## src/rtl/pool_pkg.sv

```systemverilog
// pool_pkg: shared pooling mode enum and width helper functions
package pool_pkg;
  typedef enum logic {POOL_MAX, POOL_AVG} pool_mode_e;
  function automatic int log2(input int v);
    int r = 0;
    for (int i = 1; i < 31; i++) if ((1 << i) <= v) r = i;
    return r;
  endfunction
  function automatic int acc_width(input int bits, input int pool, input int mode);
    return mode == int'(POOL_AVG) ? bits + 2 * log2(pool) : bits;
  endfunction
endpackage

```

## src/rtl/pool_lane.sv

```systemverilog
// pool_lane: combinational load/max/sum of one lane sample against its accumulator, with average shift
module pool_lane #(
  parameter int BitSize = 8,
  parameter int AccW    = 8,
  parameter int Shift   = 0,
  parameter bit Avg     = 1'b0
) (
  input  logic [BitSize-1:0] sample,
  input  logic [AccW-1:0]    acc,
  input  logic               first,
  output logic [AccW-1:0]    nxt,
  output logic [BitSize-1:0] res
);
  logic signed [AccW-1:0] s, a, c, sh;
  assign s   = AccW'($signed(sample));
  assign a   = $signed(acc);
  assign c   = first ? s : Avg ? a + s : (s > a ? s : a);
  assign sh  = c >>> Shift;
  assign nxt = c;
  assign res = sh[BitSize-1:0];
endmodule

```

## src/rtl/pooling_layer_mc.sv

```systemverilog
// pooling_layer_mc: streaming multi-channel PxP max/average pooling over time-multiplexed channel groups
module pooling_layer_mc
  import pool_pkg::*;
#(
  parameter int BitSize            = 8,
  parameter int ImageWidth         = 8,
  parameter int NumChannels        = 8,
  parameter int ProcessingElements = 2,
  parameter int PoolSize           = 2,
  parameter int Mode               = 0
) (
  input  logic                                  clk,
  input  logic                                  res_n,
  input  logic [NumChannels-1:0]                in_valid,
  input  logic [ProcessingElements*BitSize-1:0] in_data,
  output logic [NumChannels-1:0]                out_valid,
  output logic [ProcessingElements*BitSize-1:0] out_data,
  output logic                                  frame_done,
  output logic                                  err
);
  localparam int PE  = ProcessingElements;
  localparam int CPP = NumChannels / PE;
  localparam int OW  = ImageWidth / PoolSize;
  localparam int PL  = log2(PoolSize);
  localparam bit AVG = Mode == int'(POOL_AVG);
  localparam int AW  = acc_width(BitSize, PoolSize, Mode);
  localparam int GW  = CPP > 1 ? $clog2(CPP) : 1;
  localparam int XW  = $clog2(ImageWidth) + 1;
  localparam int OWW = OW > 1 ? $clog2(OW) : 1;
  localparam int CW  = NumChannels > 1 ? $clog2(NumChannels) : 1;
  logic [GW-1:0] grp;
  logic [XW-1:0] row, col;
  logic [AW-1:0] acc [OW][NumChannels];
  logic [NumChannels-1:0] mask;
  logic good, bad, in_rng, first, done, last_grp, last_col, last_row, last_win;
  logic [OWW-1:0] ocol, orow;
  logic [CW-1:0] chi [PE];
  logic [AW-1:0] cur [PE];
  logic [AW-1:0] nxt [PE];
  logic [PE*BitSize-1:0] res;
  assign mask     = NumChannels'({PE{1'b1}}) << (grp * PE);
  assign good     = in_valid == mask;
  assign bad      = |in_valid && !good;
  assign in_rng   = row < XW'(OW * PoolSize) && col < XW'(OW * PoolSize);
  assign first    = ~|row[PL-1:0] && ~|col[PL-1:0];
  assign done     = &row[PL-1:0] && &col[PL-1:0] && in_rng;
  assign ocol     = OWW'(col >> PL);
  assign orow     = OWW'(row >> PL);
  assign last_grp = grp == GW'(CPP - 1);
  assign last_col = col == XW'(ImageWidth - 1);
  assign last_row = row == XW'(ImageWidth - 1);
  assign last_win = ocol == OWW'(OW - 1) && orow == OWW'(OW - 1);
  for (genvar l = 0; l < PE; l++) begin : g_lane
    assign chi[l] = CW'(grp * PE + l);
    assign cur[l] = acc[ocol][chi[l]];
    pool_lane #(
      .BitSize(BitSize),
      .AccW   (AW),
      .Shift  (AVG ? 2 * PL : 0),
      .Avg    (AVG)
    ) u_lane (
      .sample(in_data[l*BitSize +: BitSize]),
      .acc   (cur[l]),
      .first (first),
      .nxt   (nxt[l]),
      .res   (res[l*BitSize +: BitSize])
    );
  end
  always_ff @(posedge clk) begin
    if (res_n) begin
      grp        <= '0;
      row        <= '0;
      col        <= '0;
      out_valid  <= '0;
      out_data   <= '0;
      frame_done <= 1'b0;
      err        <= 1'b0;
      for (int i = 0; i < OW; i++)
        for (int j = 0; j < NumChannels; j++) acc[i][j] <= '0;
    end else begin
      out_valid  <= '0;
      frame_done <= 1'b0;
      if (bad) err <= 1'b1;
      if (good) begin
        if (in_rng) for (int i = 0; i < PE; i++) acc[ocol][chi[i]] <= nxt[i];
        if (done) begin
          out_valid  <= in_valid;
          out_data   <= res;
          frame_done <= last_win && last_grp;
        end
        if (last_grp) begin
          grp <= '0;
          col <= last_col ? '0 : col + 1'b1;
          if (last_col) row <= last_row ? '0 : row + 1'b1;
        end else begin
          grp <= grp + 1'b1;
        end
      end
    end
  end
endmodule

```

## config.mk

```make
export PLATFORM = ihp-sg13g2
export DESIGN_NAME = pooling_layer_mc
export DESIGN_NICKNAME = d
export VERILOG_FILES = /design/src/rtl/pool_pkg.sv /design/src/rtl/pool_lane.sv /design/src/rtl/pooling_layer_mc.sv
export SDC_FILE = /design/constraint.sdc
export NUM_CORES = 1
export LEC_CHECK = 0
export BUFFER_PORTS_ARGS = -buffer_cell sg13g2_buf_2
export CAP_MARGIN = 20
export CORE_AREA = 22 22 267 270
export CTS_CLUSTER_DIAMETER = 30
export DETAILED_ROUTE_END_ITERATION = 6
export DIE_AREA = 0 0 289 292
export PLACE_DENSITY = 0.75
export SLEW_MARGIN = 20
export SYNTH_ARGS = -nofsm -noshare
export SYNTH_HDL_FRONTEND = slang
export SYNTH_SLANG_ARGS = --single-unit
```

## constraint.sdc

```tcl
create_clock -name clk -period 5.7 [get_ports clk]
set_input_delay 1.14 -clock clk [delete_from_list [all_inputs] [get_ports clk]]
set_output_delay 1.14 -clock clk [all_outputs]
set_load 0.02 [all_outputs]
```

## ihp-sg13g2_excerpts/config.mk

```make
# Some lines of ihp-sg13g2/config.mk
# The design's config.mk overrides what is set with ?=.
export DONT_USE_CELLS += \
sg13g2_lgcp_1 \
sg13g2_sighold \
sg13g2_slgcp_1 \
sg13g2_dfrbp_2
export IO_PLACER_V ?= Metal2
export IO_PLACER_H ?= Metal3
export CORE_MARGIN ?= 17.5
export PLACE_DENSITY ?= 0.65
export MIN_ROUTING_LAYER    ?= Metal2
export MAX_ROUTING_LAYER    ?= Metal5
```

## ihp-sg13g2_excerpts/tech.lef

```lef
# Some lines of ihp-sg13g2/lef/sg13g2_tech.lef
LAYER Metal1
  TYPE ROUTING ;
  DIRECTION HORIZONTAL ;
  PITCH 0.42 ;
  WIDTH 0.16 ;
END Metal1
LAYER Metal2
  TYPE ROUTING ;
  DIRECTION VERTICAL ;
  PITCH 0.48 ;
  WIDTH 0.20 ;
END Metal2
LAYER Metal3
  TYPE ROUTING ;
  DIRECTION HORIZONTAL ;
  PITCH 0.42 ;
  WIDTH 0.20 ;
END Metal3
LAYER Metal4
  TYPE ROUTING ;
  DIRECTION VERTICAL ;
  PITCH 0.48 ;
  WIDTH 0.20 ;
END Metal4
LAYER Metal5
  TYPE ROUTING ;
  DIRECTION HORIZONTAL ;
  PITCH 0.42 ;
  WIDTH 0.20 ;
END Metal5
# Some lines of ihp-sg13g2/lef/sg13g2_stdcell.lef
SITE CoreSite
  CLASS CORE ;
  SIZE 0.48 BY 3.78 ;
END CoreSite
```

## ihp-sg13g2_excerpts/setRC.tcl

```tcl
# Some lines of ihp-sg13g2/setRC.tcl
# Resistance in kohm and capacitance in pF, per um of wire. Final timing uses extracted values instead.
set_layer_rc -layer Metal2 -resistance 2.53519E-03 -capacitance 1.69121E-04
set_layer_rc -layer Metal3 -resistance 1.54329E-03 -capacitance 1.82832E-04
set_layer_rc -layer Metal4 -resistance 6.31424E-04 -capacitance 1.66454E-04
set_layer_rc -layer Metal5 -resistance 6.84051E-04 -capacitance 8.57431E-05
set_wire_rc -signal -resistance 2.07259E-03 -capacitance 1.73072E-04
set_wire_rc -clock -resistance 2.48603E-03 -capacitance 1.44812E-04
```

## ihp-sg13g2_excerpts/cells.lib

```liberty
/* Parts of the Liberty data used for synthesis and timing (excerpt, values as in the source). It
   holds, for a selection of cell families, the type with the most instances after synthesis (run
   1). It also covers part of the worst setup path after synthesis (run 1). Some of that path's arcs
   have their delay table, with only the index points near the path's slews and loads. Of an arc's
   conditions, only those that set its delay on the path are kept. The other tables are samples, cut
   to their first index points. Other cells, attributes and tables are omitted. */
/* ihp-sg13g2/lib/sg13g2_stdcell_typ_1p20V_25C.lib */
library (sg13g2_stdcell_typ_1p20V_25C) {
  delay_model : table_lookup;
  capacitive_load_unit (1,pf);
  leakage_power_unit : "1pW";
  time_unit : "1ns";
  voltage_unit : "1V";
  nom_temperature : 25;
  nom_voltage : 1.2;
  operating_conditions (sg13g2_stdcell_typ_1p20V_25C) {
    process : 1;
    temperature : 25;
    voltage : 1.2;
  }
  power_lut_template (POWER_7x7ds1) {
    variable_1 : input_transition_time;
    variable_2 : total_output_net_capacitance;
  }
  lu_table_template (TIMING_DELAY_7x7ds1) {
    variable_1 : input_net_transition;
    variable_2 : total_output_net_capacitance;
  }
  power_lut_template (passive_POWER_7x1ds1) {
    variable_1 : input_transition_time;
  }
  cell (sg13g2_a21o_1) {
    area : 12.7008;
    pin (X) {
      direction : "output";
      function : "((A1*A2)+B1)";
      timing () {
        related_pin : "A2";
        timing_sense : positive_unate;
        timing_type : combinational;
        when : "!B1";
        cell_rise (TIMING_DELAY_7x7ds1) {
          index_1 ("0.0966, 0.174, 0.3294");
          index_2 ("0.001, 0.0234, 0.039");
          values ( \
            "0.117911, 0.188922, 0.232824", \
            "0.142171, 0.214277, 0.258252", \
            "0.17877, 0.252846, 0.296815" \
          );
        }
      }
    }
    pin (A1) {
      direction : "input";
      capacitance : 0.00271758;
    }
    pin (A2) {
      direction : "input";
      capacitance : 0.00280734;
    }
    pin (B1) {
      direction : "input";
      capacitance : 0.00263163;
    }
  }
  cell (sg13g2_and4_1) {
    area : 14.5152;
    pin (X) {
      direction : "output";
      function : "(A*B*C*D)";
      timing () {
        related_pin : "C";
        timing_sense : positive_unate;
        timing_type : combinational;
        cell_rise (TIMING_DELAY_7x7ds1) {
          index_1 ("0.0186, 0.0966, 0.174");
          index_2 ("0.001, 0.0234, 0.039");
          values ( \
            "0.135677, 0.218892, 0.264012", \
            "0.163985, 0.247489, 0.292928", \
            "0.185561, 0.270213, 0.315775" \
          );
        }
      }
    }
    pin (A) {
      direction : "input";
      capacitance : 0.00236977;
    }
    pin (B) {
      direction : "input";
      capacitance : 0.00249579;
    }
    pin (C) {
      direction : "input";
      capacitance : 0.00249119;
    }
    pin (D) {
      direction : "input";
      capacitance : 0.00249915;
    }
  }
  cell (sg13g2_buf_4) {
    area : 14.5152;
    pin (X) {
      direction : "output";
      function : "A";
      timing () {
        related_pin : "A";
        timing_sense : positive_unate;
        timing_type : combinational;
        cell_rise (TIMING_DELAY_7x7ds1) {
          index_1 ("0.0186, 0.0966");
          index_2 ("0.001, 0.0936");
          values ( \
            "0.0708627, 0.146472", \
            "0.112562, 0.189354" \
          );
        }
      }
    }
    pin (A) {
      direction : "input";
      capacitance : 0.00370215;
    }
  }
  cell (sg13g2_dfrbpq_1) {
    area : 48.9888;
    cell_leakage_power : 510.516;
    pin (Q) {
      direction : "output";
      function : "IQ";
    }
    pin (CLK) {
      direction : "input";
      capacitance : 0.00276968;
      internal_power () {
        rise_power (passive_POWER_7x1ds1) {
          index_1 ("0.0186, 0.0966");
          values ( \
            "0.0110468, 0.0106605" \
          );
        }
      }
    }
    pin (D) {
      direction : "input";
      capacitance : 0.00141962;
    }
    pin (RESET_B) {
      direction : "input";
      capacitance : 0.00508666;
    }
    ff (IQ,IQN) {
      clear : "RESET_B'";
      clocked_on : "CLK";
      next_state : "D";
    }
  }
  cell (sg13g2_nand3_1) {
    area : 9.072;
    cell_leakage_power : 87.1848;
    pin (Y) {
      direction : "output";
      function : "!(A*B*C)";
      timing () {
        related_pin : "C";
        timing_sense : negative_unate;
        timing_type : combinational;
        cell_fall (TIMING_DELAY_7x7ds1) {
          index_1 ("0.0186, 0.0966, 0.174");
          index_2 ("0.001, 0.0234");
          values ( \
            "0.0571511, 0.192513", \
            "0.0828929, 0.223763", \
            "0.099889, 0.250183" \
          );
        }
      }
      internal_power () {
        related_pin : "C";
        rise_power (POWER_7x7ds1) {
          index_1 ("0.0186, 0.0966, 0.174");
          index_2 ("0.001, 0.0234, 0.039");
          values ( \
            "0.00232837, 0.00234017, 0.00230095", \
            "0.00211818, 0.00223454, 0.0022288", \
            "0.00217747, 0.0021787, 0.00221017" \
          );
        }
      }
    }
    pin (A) {
      direction : "input";
      capacitance : 0.00287977;
    }
    pin (B) {
      direction : "input";
      capacitance : 0.00300949;
    }
    pin (C) {
      direction : "input";
      capacitance : 0.00297917;
    }
  }
  cell (sg13g2_nor2_1) {
    area : 7.2576;
    pin (Y) {
      direction : "output";
      function : "!(A+B)";
      timing () {
        related_pin : "A";
        timing_sense : negative_unate;
        timing_type : combinational;
        cell_rise (TIMING_DELAY_7x7ds1) {
          index_1 ("0.0186, 0.0966, 0.174");
          index_2 ("0.001, 0.0234");
          values ( \
            "0.0419479, 0.172917", \
            "0.0656106, 0.20404", \
            "0.078468, 0.231196" \
          );
        }
      }
    }
    pin (A) {
      direction : "input";
      capacitance : 0.00304068;
    }
    pin (B) {
      direction : "input";
      capacitance : 0.00291906;
    }
  }
  cell (sg13g2_o21ai_1) {
    area : 9.072;
    cell_leakage_power : 126.64;
    pin (Y) {
      direction : "output";
      function : "!((A1+A2)*B1)";
      timing () {
        related_pin : "A2";
        timing_sense : negative_unate;
        timing_type : combinational;
        cell_rise (TIMING_DELAY_7x7ds1) {
          index_1 ("0.0186, 0.0966, 0.174");
          index_2 ("0.001, 0.0234, 0.039");
          values ( \
            "0.0584838, 0.216364, 0.323736", \
            "0.0878974, 0.251992, 0.359716", \
            "0.108542, 0.286795, 0.394957" \
          );
        }
      }
    }
    pin (A1) {
      direction : "input";
      capacitance : 0.00337155;
    }
    pin (A2) {
      direction : "input";
      capacitance : 0.0033406;
    }
    pin (B1) {
      direction : "input";
      capacitance : 0.00320963;
    }
  }
}
```

# Use of the excerpt's cells after synthesis (run 1)
[synth_cells_by_type]
columns = ["cell", "n", "area_um2"]
rows = [
  ["dfrbpq_1", 294, 14402.7],
  ["nand3_1", 285, 2585.5],
  ["o21ai_1", 273, 2476.7],
  ["nor2_1", 32, 232.2],
  ["buf_4", 13, 188.7],
  ["and4_1", 11, 159.7],
  ["a21o_1", 5, 63.5],
  ["types not in the excerpt (27)", 469, 7264.1],
  ["total", 1382, 27373.1],
]

# Worst setup path after synthesis (run 1), arc by arc
# Ideal clock, no wire load.
[synth_path_start]
path_type = "input to register"
input_arrival_ns = 1.1400
[synth_arcs]
columns = ["cell", "arc", "edge_in_out", "input_slew_ns", "load_cap_pF", "cell_delay_ns"]
rows = [
  ["nor2_1", "A to Y", "fall to rise", 0.0000, 0.0122, 0.1011],
  ["a21o_1", "A2 to X", "rise to rise", 0.1162, 0.0032, 0.1310],
  ["a22oi_1", "B1 to Y", "rise to fall", 0.0305, 0.0032, 0.0524],
  ["o21ai_1", "A2 to Y", "fall to rise", 0.0555, 0.0077, 0.1202],
  ["and4_1", "C to X", "rise to rise", 0.1151, 0.0039, 0.1798],
  ["buf_4", "A to X", "rise to rise", 0.0432, 0.0159, 0.0963],
  ["buf_4", "A to X", "rise to rise", 0.0343, 0.0305, 0.1034],
  ["and2_2", "A to X", "rise to rise", 0.0476, 0.0120, 0.1145],
  ["nand3_1", "C to Y", "rise to fall", 0.0457, 0.0054, 0.0933],
  ["buf_2", "A to X", "fall to fall", 0.0877, 0.0315, 0.1350],
  ["o21ai_1", "A2 to Y", "fall to rise", 0.0611, 0.0014, 0.0775],
]
[synth_path_end]
t_arrival_ns = 2.3443
t_required_ns = 5.5721
path_slack_ns = 3.2278

==> results of run 1 <==
[routing by layer]
layer	GRT usage [%]	up-vias	wire length, um
Metal1	-	5941	-
Metal2	21.7	5454	29100
Metal3	12.8	401	22900
Metal4	0.242	2	2670
Metal5	0	-	17
[worst reg2reg max path: cells and delay by family, from the launching register on]
| kind | cells | stage delay, ns |
|---|---|---|
| compound gates | 5 | 1.00 |
| mux | 2 | 0.65 |
| buf+inv | 5 | 1.32 |
| flops | 1 | 0.26 |
| simple gates | 2 | 0.17 |
[state kept, by name, summed over array words and instances, names as in the netlist, named ones only]
| register | flops |
|---|---|
| acc | 256 |
| out_data | 16 |
| out_valid | 8 |
| col | 4 |
| row | 4 |
| grp | 2 |
| err | 1 |
| frame_done | 1 |
[layout make-up]
class                           instances  area [um2]  area share [%]
Clock buffer                          119        5010            14.7
Clock inverter                         36         272           0.800
Inverter                               30         165           0.485
Multi-Input combinational cell        883       10400            30.4
Sequential cell                       294       14400            42.3
Tie cell                              294        2130            6.27
Timing Repair Buffer                  221        1700            4.99
[logic make-up (layout without fill, tap and decap cells)]
kind of cell / count (synthesis) / count (layout) / share of synthesized area [%]
DFF: 294 / 294 / 52.6
xor gates and xnor gates: 8 / 8 / 0.424
AOI/OAI and AO/OA: 317 / 317 / 10.8
and+or+nand+nor: 449 / 449 / 14.7
other: 1 / 294 / 0.0265
muxes: 109 / 109 / 11.8
buffers and inverters: 204 / 406 / 9.54
[stage by stage]
stage,std cells,setup WS [ns]
3_5_place_dp,1722,2.08
4_1_cts,1877,2.20
2_1_floorplan,1675,3.23
6_report,1877,2.16
5_1_grt,1877,1.97
3_3_place_gp,1722,2.24
[power by group]
part | internal (mW) | switching, mW
Sequential | 2.80 | 0.000214
Combinational | 0.0206 | 0.0782
Clock | 2.83 | 0.968
[worst paths after layout]
kind,start,endpoint,cells after the start
worst max-delay path,flip-flop,acc[2][54]$_SDFFCE_PN0P_,14
worst min-delay path,row[3]$_SDFFE_PP0P_,row[3]$_SDFFE_PP0P_,2
worst max register to register,flip-flop,acc[2][54]$_SDFFCE_PN0P_,14
worst min register to register,row[3]$_SDFFE_PP0P_,row[3]$_SDFFE_PP0P_,2
[layout by cell type (no fill, tap or decap), types with 3 or more instances in the layout]
| master | instances |
|---|---|
| a22oi_1 | 21 |
| mux4_1 | 62 |
| inv_1 | 43 |
| o21ai_1 | 273 |
| buf_1 | 170 |
| and3_1 | 3 |
| buf_16 | 101 |
| nand2_1 | 49 |
| nand3_1 | 285 |
| nor2b_1 | 5 |
| mux2_2 | 13 |
| mux2_1 | 34 |
| buf_8 | 18 |
| dfrbpq_1 | 294 |
| nand4_1 | 14 |
| buf_2 | 51 |
| tiehi | 294 |
| xor2_1 | 4 |
| a21oi_1 | 12 |
| xnor2_1 | 4 |
| and4_1 | 11 |
| or2_1 | 9 |
| and2_1 | 19 |
| inv_2 | 13 |
| inv_4 | 10 |
| nand2b_1 | 17 |
| nor2_1 | 32 |
| a21o_1 | 5 |
| a221oi_1 | 6 |
[synth_stat cells, types with 3 or more instances]
library cell / count
nand2b_1: 17
xnor2_1: 4
buf_1: 72
mux4_1: 62
dfrbpq_1: 294
or2_1: 9
a221oi_1: 6
nand4_1: 14
nand3_1: 285
and4_1: 11
buf_8: 34
nor2b_1: 5
o21ai_1: 273
inv_1: 29
a22oi_1: 21
nand2_1: 49
buf_4: 13
mux2_1: 34
a21o_1: 5
nor2_1: 32
a21oi_1: 12
xor2_1: 4
mux2_2: 13
and3_1: 3
buf_2: 43
buf_16: 12
and2_1: 19
==> flow_summary.json, run 1 <==
{
  "vias": 11800,
  "htreeDepth": 4,
  "max_freq_ghz": 0.282,
  "worstPathArrival_ns": 3.79,
  "crit_required_ns": 5.95,
  "drv_slew": 0,
  "cp_top_family": "buffers and inverters",
  "critPathMaxStageDelay_ns": 0.45,
  "path_class": "flip-flop to flip-flop",
  "totalWireLength_um": 54600,
  "drc": 0,
  "crit_chain": "buf_1, buf_1, buf_1, mux4_1, nand2_1, a21oi_1, a221oi_1, o21ai_1, and4_1, o21ai_1, mux2_2, buf_1, buf_1, o21ai_1",
  "routed_via_density": 6.29,
  "crit_buf_inv": 5,
  "status": "complete, but fails checks",
  "yosys.area.top_type": "dfrbpq_1",
  "ant_nets": 0,
  "hold_viol": 0,
  "cts-resized-gates": 0,
  "diodes": 0,
  "tap_cells": 0,
  "synth.distinct_cells": 34,
  "cts_setup_buffers": 0,
  "clkTransAtPathRegs_ns": 0.02,
  "nFillCells": 2963,
  "row_count": 65,
  "coreArea_mm2": 0.0601,
  "ys.flop_type": "dfrbpq_1",
  "routedWlPerCell_um": 29.1,
  "min_path_type": "flip-flop to flip-flop",
  "grt_pass1_vias": 11900,
  "synth-seq-cells": 294,
  "hpwlAfterDp_um": 40600,
  "port_buffers": 51,
  "utilization_pct": 56.6,
  "power_mw": 6.69,
  "ctsRootBufferMaster": "buf_8",
  "die_height_um": 292,
  "hold_ws_ns": 0.278,
  "synth_area_per_cell_um2": 19.8,
  "synthCells": 1382,
  "yosysSeqAreaShare_pct": 52.6,
  "finalSetupTns_ns": 0,
  "peakVddDrop_mv": 2.50,
  "cellPowerDensity_mw_per_mm2": 197,
  "finalSetupViolCount": 0,
  "clock_latency_ns": 0.40,
  "end_kind": "flip-flop",
  "syn-cell-area_mm2": 0.0274,
  "drt_first_pass_iters": 7,
  "fanout_violations": 1,
  "gp_congestion": 0.477,
  "layout_min_cycle_time_ns": 3.54,
  "cts_made_buffers": 94,
  "overflow": 0,
  "crit_slowest_cell": "o21ai_1",
  "worstSetupStartpointType": "flip-flop",
  "cts_tree": "done",
  "yosysWarnings": 1,
  "start_util_pct": 45.5,
  "fin_crit_sh_pct": 62.2,
  "slew-limit-headroom_pct": 71.8,
  "clock-sinks": 294,
  "tightest_slew_ns": 0.707,
  "grtUsageTotal_pct": 8.43,
  "maxCapViolCount": 0,
  "nets": 1844,
  "grt_pass1_wl_um": 84400,
  "pin_count": 52,
  "first_iter_violations": 679,
  "dpl_cell_area_mm2": 0.0287,
  "path_max_fanout": 8,
  "die_area_mm2": 0.0844,
  "fin_skew_ns": 0.00911,
  "path_common_cell": "buf_1",
  "stdcell_area_mm2": 0.0340,
  "cts.path.max_buffers": 3,
  "ys_top_cells_by_area": "dfrbpq_1 (53%), nand3_1 (9.4%), o21ai_1 (9.0%)",
  "rrSetupSlack_ns": 2.16,
  "p_leak_nw": 1910,
  "layout-drive-gt1-share_pct": 11.1,
  "antenna_found_initial": 0,
  "holdBufCountCts": 0,
  "grt_max_degree": 17,
  "rsz0062_at_grt": "false",
  "violations": "fanout limit",
  "netlist.area_leader.share_pct": 52.6,
  "die_x_um": 289,
  "areaGrowthSynthToFinish_pct": 24.3
}
Power figures use the tool's default switching activity.
==> run 2, diff against run 1 <==
Clock period 5.7 ns to 3.4 ns, I/O delays scaled along.
==> flow_summary.json, run 2 (synthesis results as in run 1) <==
{
  "metal2_length_um": 30100,
  "nets": 1867,
  "hold_viol": 0,
  "dp_slack_ns": 0.553,
  "finalSetupViolCount": 0,
  "drc": 0,
  "grtUsageTotal_pct": 8.76,
  "routedWlPerCell_um": 29.8,
  "grt_pass1_vias": 12200,
  "ctsRootBufferMaster": "buf_8",
  "slew-limit-headroom_pct": 71.2,
  "path_class": "flip-flop to flip-flop",
  "dpl_cell_area_mm2": 0.0289,
  "clock_latency_ns": 0.40,
  "peakVddDrop_mv": 8.45,
  "ant_nets": 0,
  "coreArea_mm2": 0.0601,
  "vias": 12000,
  "cts.path.max_buffers": 3,
  "start_util_pct": 45.5,
  "tap_cells": 0,
  "die_x_um": 289,
  "first_iter_violations": 915,
  "holdBufCountCts": 0,
  "pin_count": 52,
  "hold_ws_ns": 0.266,
  "metal4_length_um": 2380,
  "grt_pass1_wl_um": 86900,
  "areaGrowthSynthToFinish_pct": 23.9,
  "crit_chain": "buf_2, buf_2, mux4_1, mux4_1, nand2b_1, nand4_1, a21o_1, o21ai_1, mux2_2, buf_1, o21ai_1",
  "critPathMaxStageDelay_ns": 0.35,
  "cp_top_family": "multiplexers",
  "die_area_mm2": 0.0844,
  "tightest_slew_ns": 0.722,
  "row_count": 65,
  "totalWireLength_um": 56500,
  "cellPowerDensity_mw_per_mm2": 321,
  "fanout_violations": 1,
  "violations": "fanout limit",
  "rsz0062_at_grt": "false",
  "final-instance-count-excl-fill": 1895,
  "worstPathArrival_ns": 3.14,
  "largest_register_ffs": 256,
  "stdcell_area_mm2": 0.0339,
  "diodes": 0,
  "route.metal3.wl_um": 23900,
  "end_kind": "flip-flop",
  "fin_skew_ns": 0.00993,
  "timing.final.ws_setup_ns": 0.505,
  "layout_common_cells": "dfrbpq_1 (294), tiehi (294), nand3_1 (285)",
  "crit_buf_inv": 3,
  "layout-drive-gt1-share_pct": 11.4,
  "power_mw": 10.9,
  "clkTransAtPathRegs_ns": 0.02,
  "antenna_found_initial": 0,
  "cts_made_buffers": 95,
  "clock-sinks": 294,
  "status": "complete, but fails checks",
  "port_buffers": 51,
  "max_freq_ghz": 0.345,
  "layout_min_cycle_time_ns": 2.90,
  "reg_top3": "acc: 256 flops, out_data: 16 flops, out_valid: 8 flops",
  "overflow": 0,
  "drv_slew": 0,
  "largest_register": "acc",
  "crit_required_ns": 3.65,
  "maxCapViolCount": 0,
  "utilization_pct": 56.4,
  "finalSetupTns_ns": 0,
  "cts-resized-gates": 0,
  "min_path_type": "flip-flop to flip-flop",
  "routed_via_density": 6.31,
  "grt_max_degree": 17,
  "gp_congestion": 0.510,
  "crit_slowest_cell": "o21ai_1",
  "cts_setup_buffers": 0,
  "cts_tree": "done",
  "placedCellCount": 1744,
  "drt_first_pass_iters": 5,
  "worstSetupStartpointType": "flip-flop",
  "die_height_um": 292,
  "hpwlAfterDp_um": 42000,
  "htreeDepth": 4,
  "p_leak_nw": 1900,
  "fin_crit_sh_pct": 85.2,
  "path_max_fanout": 8
}
[run 2: changes by cell type in the layout (fill, tap and decap cells not counted)]
cell,change
buf_16,-3
inv_2,+12
inv_1,-2
buf_2,+10
inv_4,-2
buf_1,+12
buf_8,-9
[run 2: power breakdown]
group	switching [mW]	total, mW	internal, mW
combinational	0.135	0.170	0.0353
clock	1.60	6.03	4.43
sequential	0.000397	4.69	4.69
[run 2: layout make-up]
cell class | count | area, um2
fill | 3037 | 26200
sequential | 294 | 14400
multi-input combinational | 883 | 10400
clock buffer | 107 | 4660
tie | 294 | 2130
timing repair buffer | 243 | 1870
clock inverter | 44 | 327
inverter | 30 | 165
[run 2: worst reg2reg max path, stage by stage (launching register included)]
cell      delay (ns)
dfrbpq_1        0.28
buf_2           0.25
buf_2           0.26
mux4_1          0.23
mux4_1          0.25
nand2b_1        0.15
nand4_1         0.17
a21o_1          0.16
o21ai_1         0.35
mux2_2          0.32
buf_1           0.19
o21ai_1         0.14
[run 2: per-layer routing]
metal	GRT usage, %	vias to the layer above	part of all wire [%]
Metal1	-	5974	-
Metal2	22.6	5636	53
Metal3	13.2	348	42
Metal4	0.329	2	4.2
Metal5	0	-	0.011
[run 2: path summary, 6_finish.rpt]
| path | slack [ns] | cells past startpoint | endpoint | from |
|---|---|---|---|---|
| hold reg to reg | 0.27 | 2 | row[3]$_SDFFE_PP0P_ | row[3]$_SDFFE_PP0P_ |
| hold / removal | 0.27 | 2 | row[3]$_SDFFE_PP0P_ | row[3]$_SDFFE_PP0P_ |
| setup / recovery | 0.50 | 11 | acc[3][27]$_SDFFCE_PN0P_ | flip-flop |
| setup reg to reg | 0.50 | 11 | acc[3][27]$_SDFFCE_PN0P_ | flip-flop |
==> run 3, diff against run 2 <==
Settings changed: CORE_AREA 22 22 267 270 to 22 22 230 233, DIE_AREA 0 0 289 292 to 0 0 252 255, PLACE_DENSITY 0.75 to 0.95.
Clock period 3.4 ns to 3.5 ns, I/O delays scaled along.
==> flow_summary.json, run 3 (synthesis results as in run 1) <==
{
  "r2r_cells": 12,
  "drc": 0,
  "cts_tree": "done",
  "worstPathArrival_ns": 3.46,
  "routedWlPerCell_um": 40.2,
  "cts.path.max_buffers": 3,
  "layout_min_cycle_time_ns": 3.22,
  "gp_congestion": 0.504,
  "routed_via_density": 7.62,
  "ant_nets": 0,
  "max_freq_ghz": 0.311,
  "crit_required_ns": 3.74,
  "rr_endpoint": "acc[0][59]$_SDFFCE_PN0P_",
  "violations": "fanout limit",
  "grt_max_degree": 17,
  "first_iter_violations": 1623,
  "p_sw_share_pct": 17.0,
  "tightest_slew_ns": 0.703,
  "p_int_mw": 8.90,
  "nets": 1856,
  "diodes": 0,
  "vias": 14400,
  "clkPwrFrac_pct": 55.7,
  "holdBufCountCts": 0,
  "combPwrFrac_pct": 1.8,
  "cp_top_family": "buffers and inverters",
  "fin_skew_ns": 0.0168,
  "utilization_pct": 78.4,
  "peakVddDrop_mv": 4.40,
  "crit_chain": "buf_2, buf_2, buf_1, mux4_1, mux4_1, nand2_1, nand4_1, a21o_1, o21ai_1, mux2_2, buf_1, o21ai_1",
  "cts-resized-gates": 0,
  "status": "complete, but fails checks",
  "drt_first_pass_iters": 5,
  "rsz0062_at_grt": "false",
  "dp_slack_ns": 0.597,
  "finalSetupTns_ns": 0,
  "start_util_pct": 63.4,
  "fanout_violations": 1,
  "grt_pass1_vias": 13600,
  "die_area_mm2": 0.0643,
  "grtUsageTotal_pct": 15.3,
  "row_count": 55,
  "rrSetupSlack_ns": 0.28,
  "timing.final.ws_setup_ns": 0.280,
  "htreeDepth": 4,
  "worstSetupStartpointType": "flip-flop",
  "crit_buf_inv": 4,
  "min_path_type": "flip-flop to flip-flop",
  "ctsRootBufferMaster": "buf_8",
  "path_max_fanout": 8,
  "fin_crit_sh_pct": 92.0,
  "maxCapViolCount": 0,
  "overflow": 0,
  "path_class": "flip-flop to flip-flop",
  "port_buffers": 51,
  "layout_common_cells": "dfrbpq_1 (294), tiehi (294), nand3_1 (285)",
  "p_leak_nw": 928,
  "largest_register": "acc",
  "grt_pass1_wl_um": 111000,
  "hold_viol": 0,
  "min_path_cells": 2,
  "crit_slowest_cell": "o21ai_1",
  "end_kind": "flip-flop",
  "antenna_found_initial": 0,
  "power.switching_mw": 1.82,
  "cts_setup_buffers": 0,
  "whs_endpoint": "acc[0][3]$_SDFFCE_PN0P_",
  "pin_count": 52,
  "die_height_um": 255,
  "largest_register_ffs": 256,
  "tap_cells": 0,
  "clkTransAtPathRegs_ns": 0.02,
  "clock-sinks": 294,
  "reg_top3": "acc: 256 flops, out_data: 16 flops, out_valid: 8 flops",
  "coreArea_mm2": 0.0432,
  "cellPowerDensity_mw_per_mm2": 317,
  "clock_latency_ns": 0.41,
  "drv_slew": 0,
  "hp-start": "acc[0][3]$_SDFFCE_PN0P_",
  "finalSetupViolCount": 0,
  "totalWireLength_um": 75800,
  "die_x_um": 252,
  "pwr-share-seq_pct": 42.5,
  "areaGrowthSynthToFinish_pct": 23.7,
  "cts_made_buffers": 93,
  "layout-drive-gt1-share_pct": 11.2,
  "critPathMaxStageDelay_ns": 0.35,
  "slew-limit-headroom_pct": 72.0,
  "hpwlAfterDp_um": 43500
}
run 3: cell type report:
class / count / area (um2)
flip-flops and latches: 294 / 14400
multi-input cells: 883 / 10400
fillers: 1297 / 9350
clock buffers: 110 / 4680
tie cells: 294 / 2130
repair buffers: 234 / 1840
clock inverters: 43 / 285
inverters: 30 / 165
run 3: how the worst max path moves through the flow:
stage	cells past startpoint	from	slack, ns	to
6_report	12	flip-flop	0.28	acc[0][59]$_SDFFCE_PN0P_
5_1_grt	12	flip-flop	0.15	acc[1][8]$_SDFFCE_PN0P_
4_1_cts	12	flip-flop	0.35	acc[1][8]$_SDFFCE_PN0P_
3_5_place_dp	12	in_valid[3]	0.60	acc[1][2]$_SDFFCE_PN0P_
3_3_place_gp	12	in_valid[3]	0.70	acc[1][2]$_SDFFCE_PN0P_
2_1_floorplan	11	in_valid[6]	1.47	acc[1][17]$_SDFFCE_PN0P_
run 3: per-stage QoR:
stage / hold slack (ns) / std cells / power [mW] / area [um2]
5_1_grt: 0.295 / 1888 / 10.8 / 33900
4_1_cts: 0.286 / 1888 / 10.7 / 33900
6_report: 0.283 / 1888 / 10.7 / 33900
2_1_floorplan: 0.249 / 1675 / 4.73 / 29500
3_5_place_dp: 0.265 / 1735 / 4.74 / 28900
3_3_place_gp: 0.260 / 1735 / 4.74 / 28900
run 3: routing by layer:
| layer | up-vias | track usage [%] | wire length (um) |
|---|---|---|---|
| Metal3 | 1546 | 19.6 | 28300 |
| Metal2 | 6850 | 40.8 | 35000 |
| Metal1 | 5945 | - | - |
| Metal5 | - | 0.0213 | 231 |
| Metal4 | 42 | 3.81 | 12300 |
run 3: worst min-delay path, stage by stage (launching register included):
cell      delay (ns)
dfrbpq_1        0.17
nand3_1         0.04
o21ai_1         0.04
run 3: power by group through the flow:
stage	registers (mW)	logic [mW]	clock network (mW)
after global placement	4.59	0.147	0
after global routing	4.56	0.202	6.08
after CTS	4.56	0.164	5.93
final	4.56	0.191	5.98
after detailed placement	4.59	0.152	0
after floorplan	4.59	0.140	0
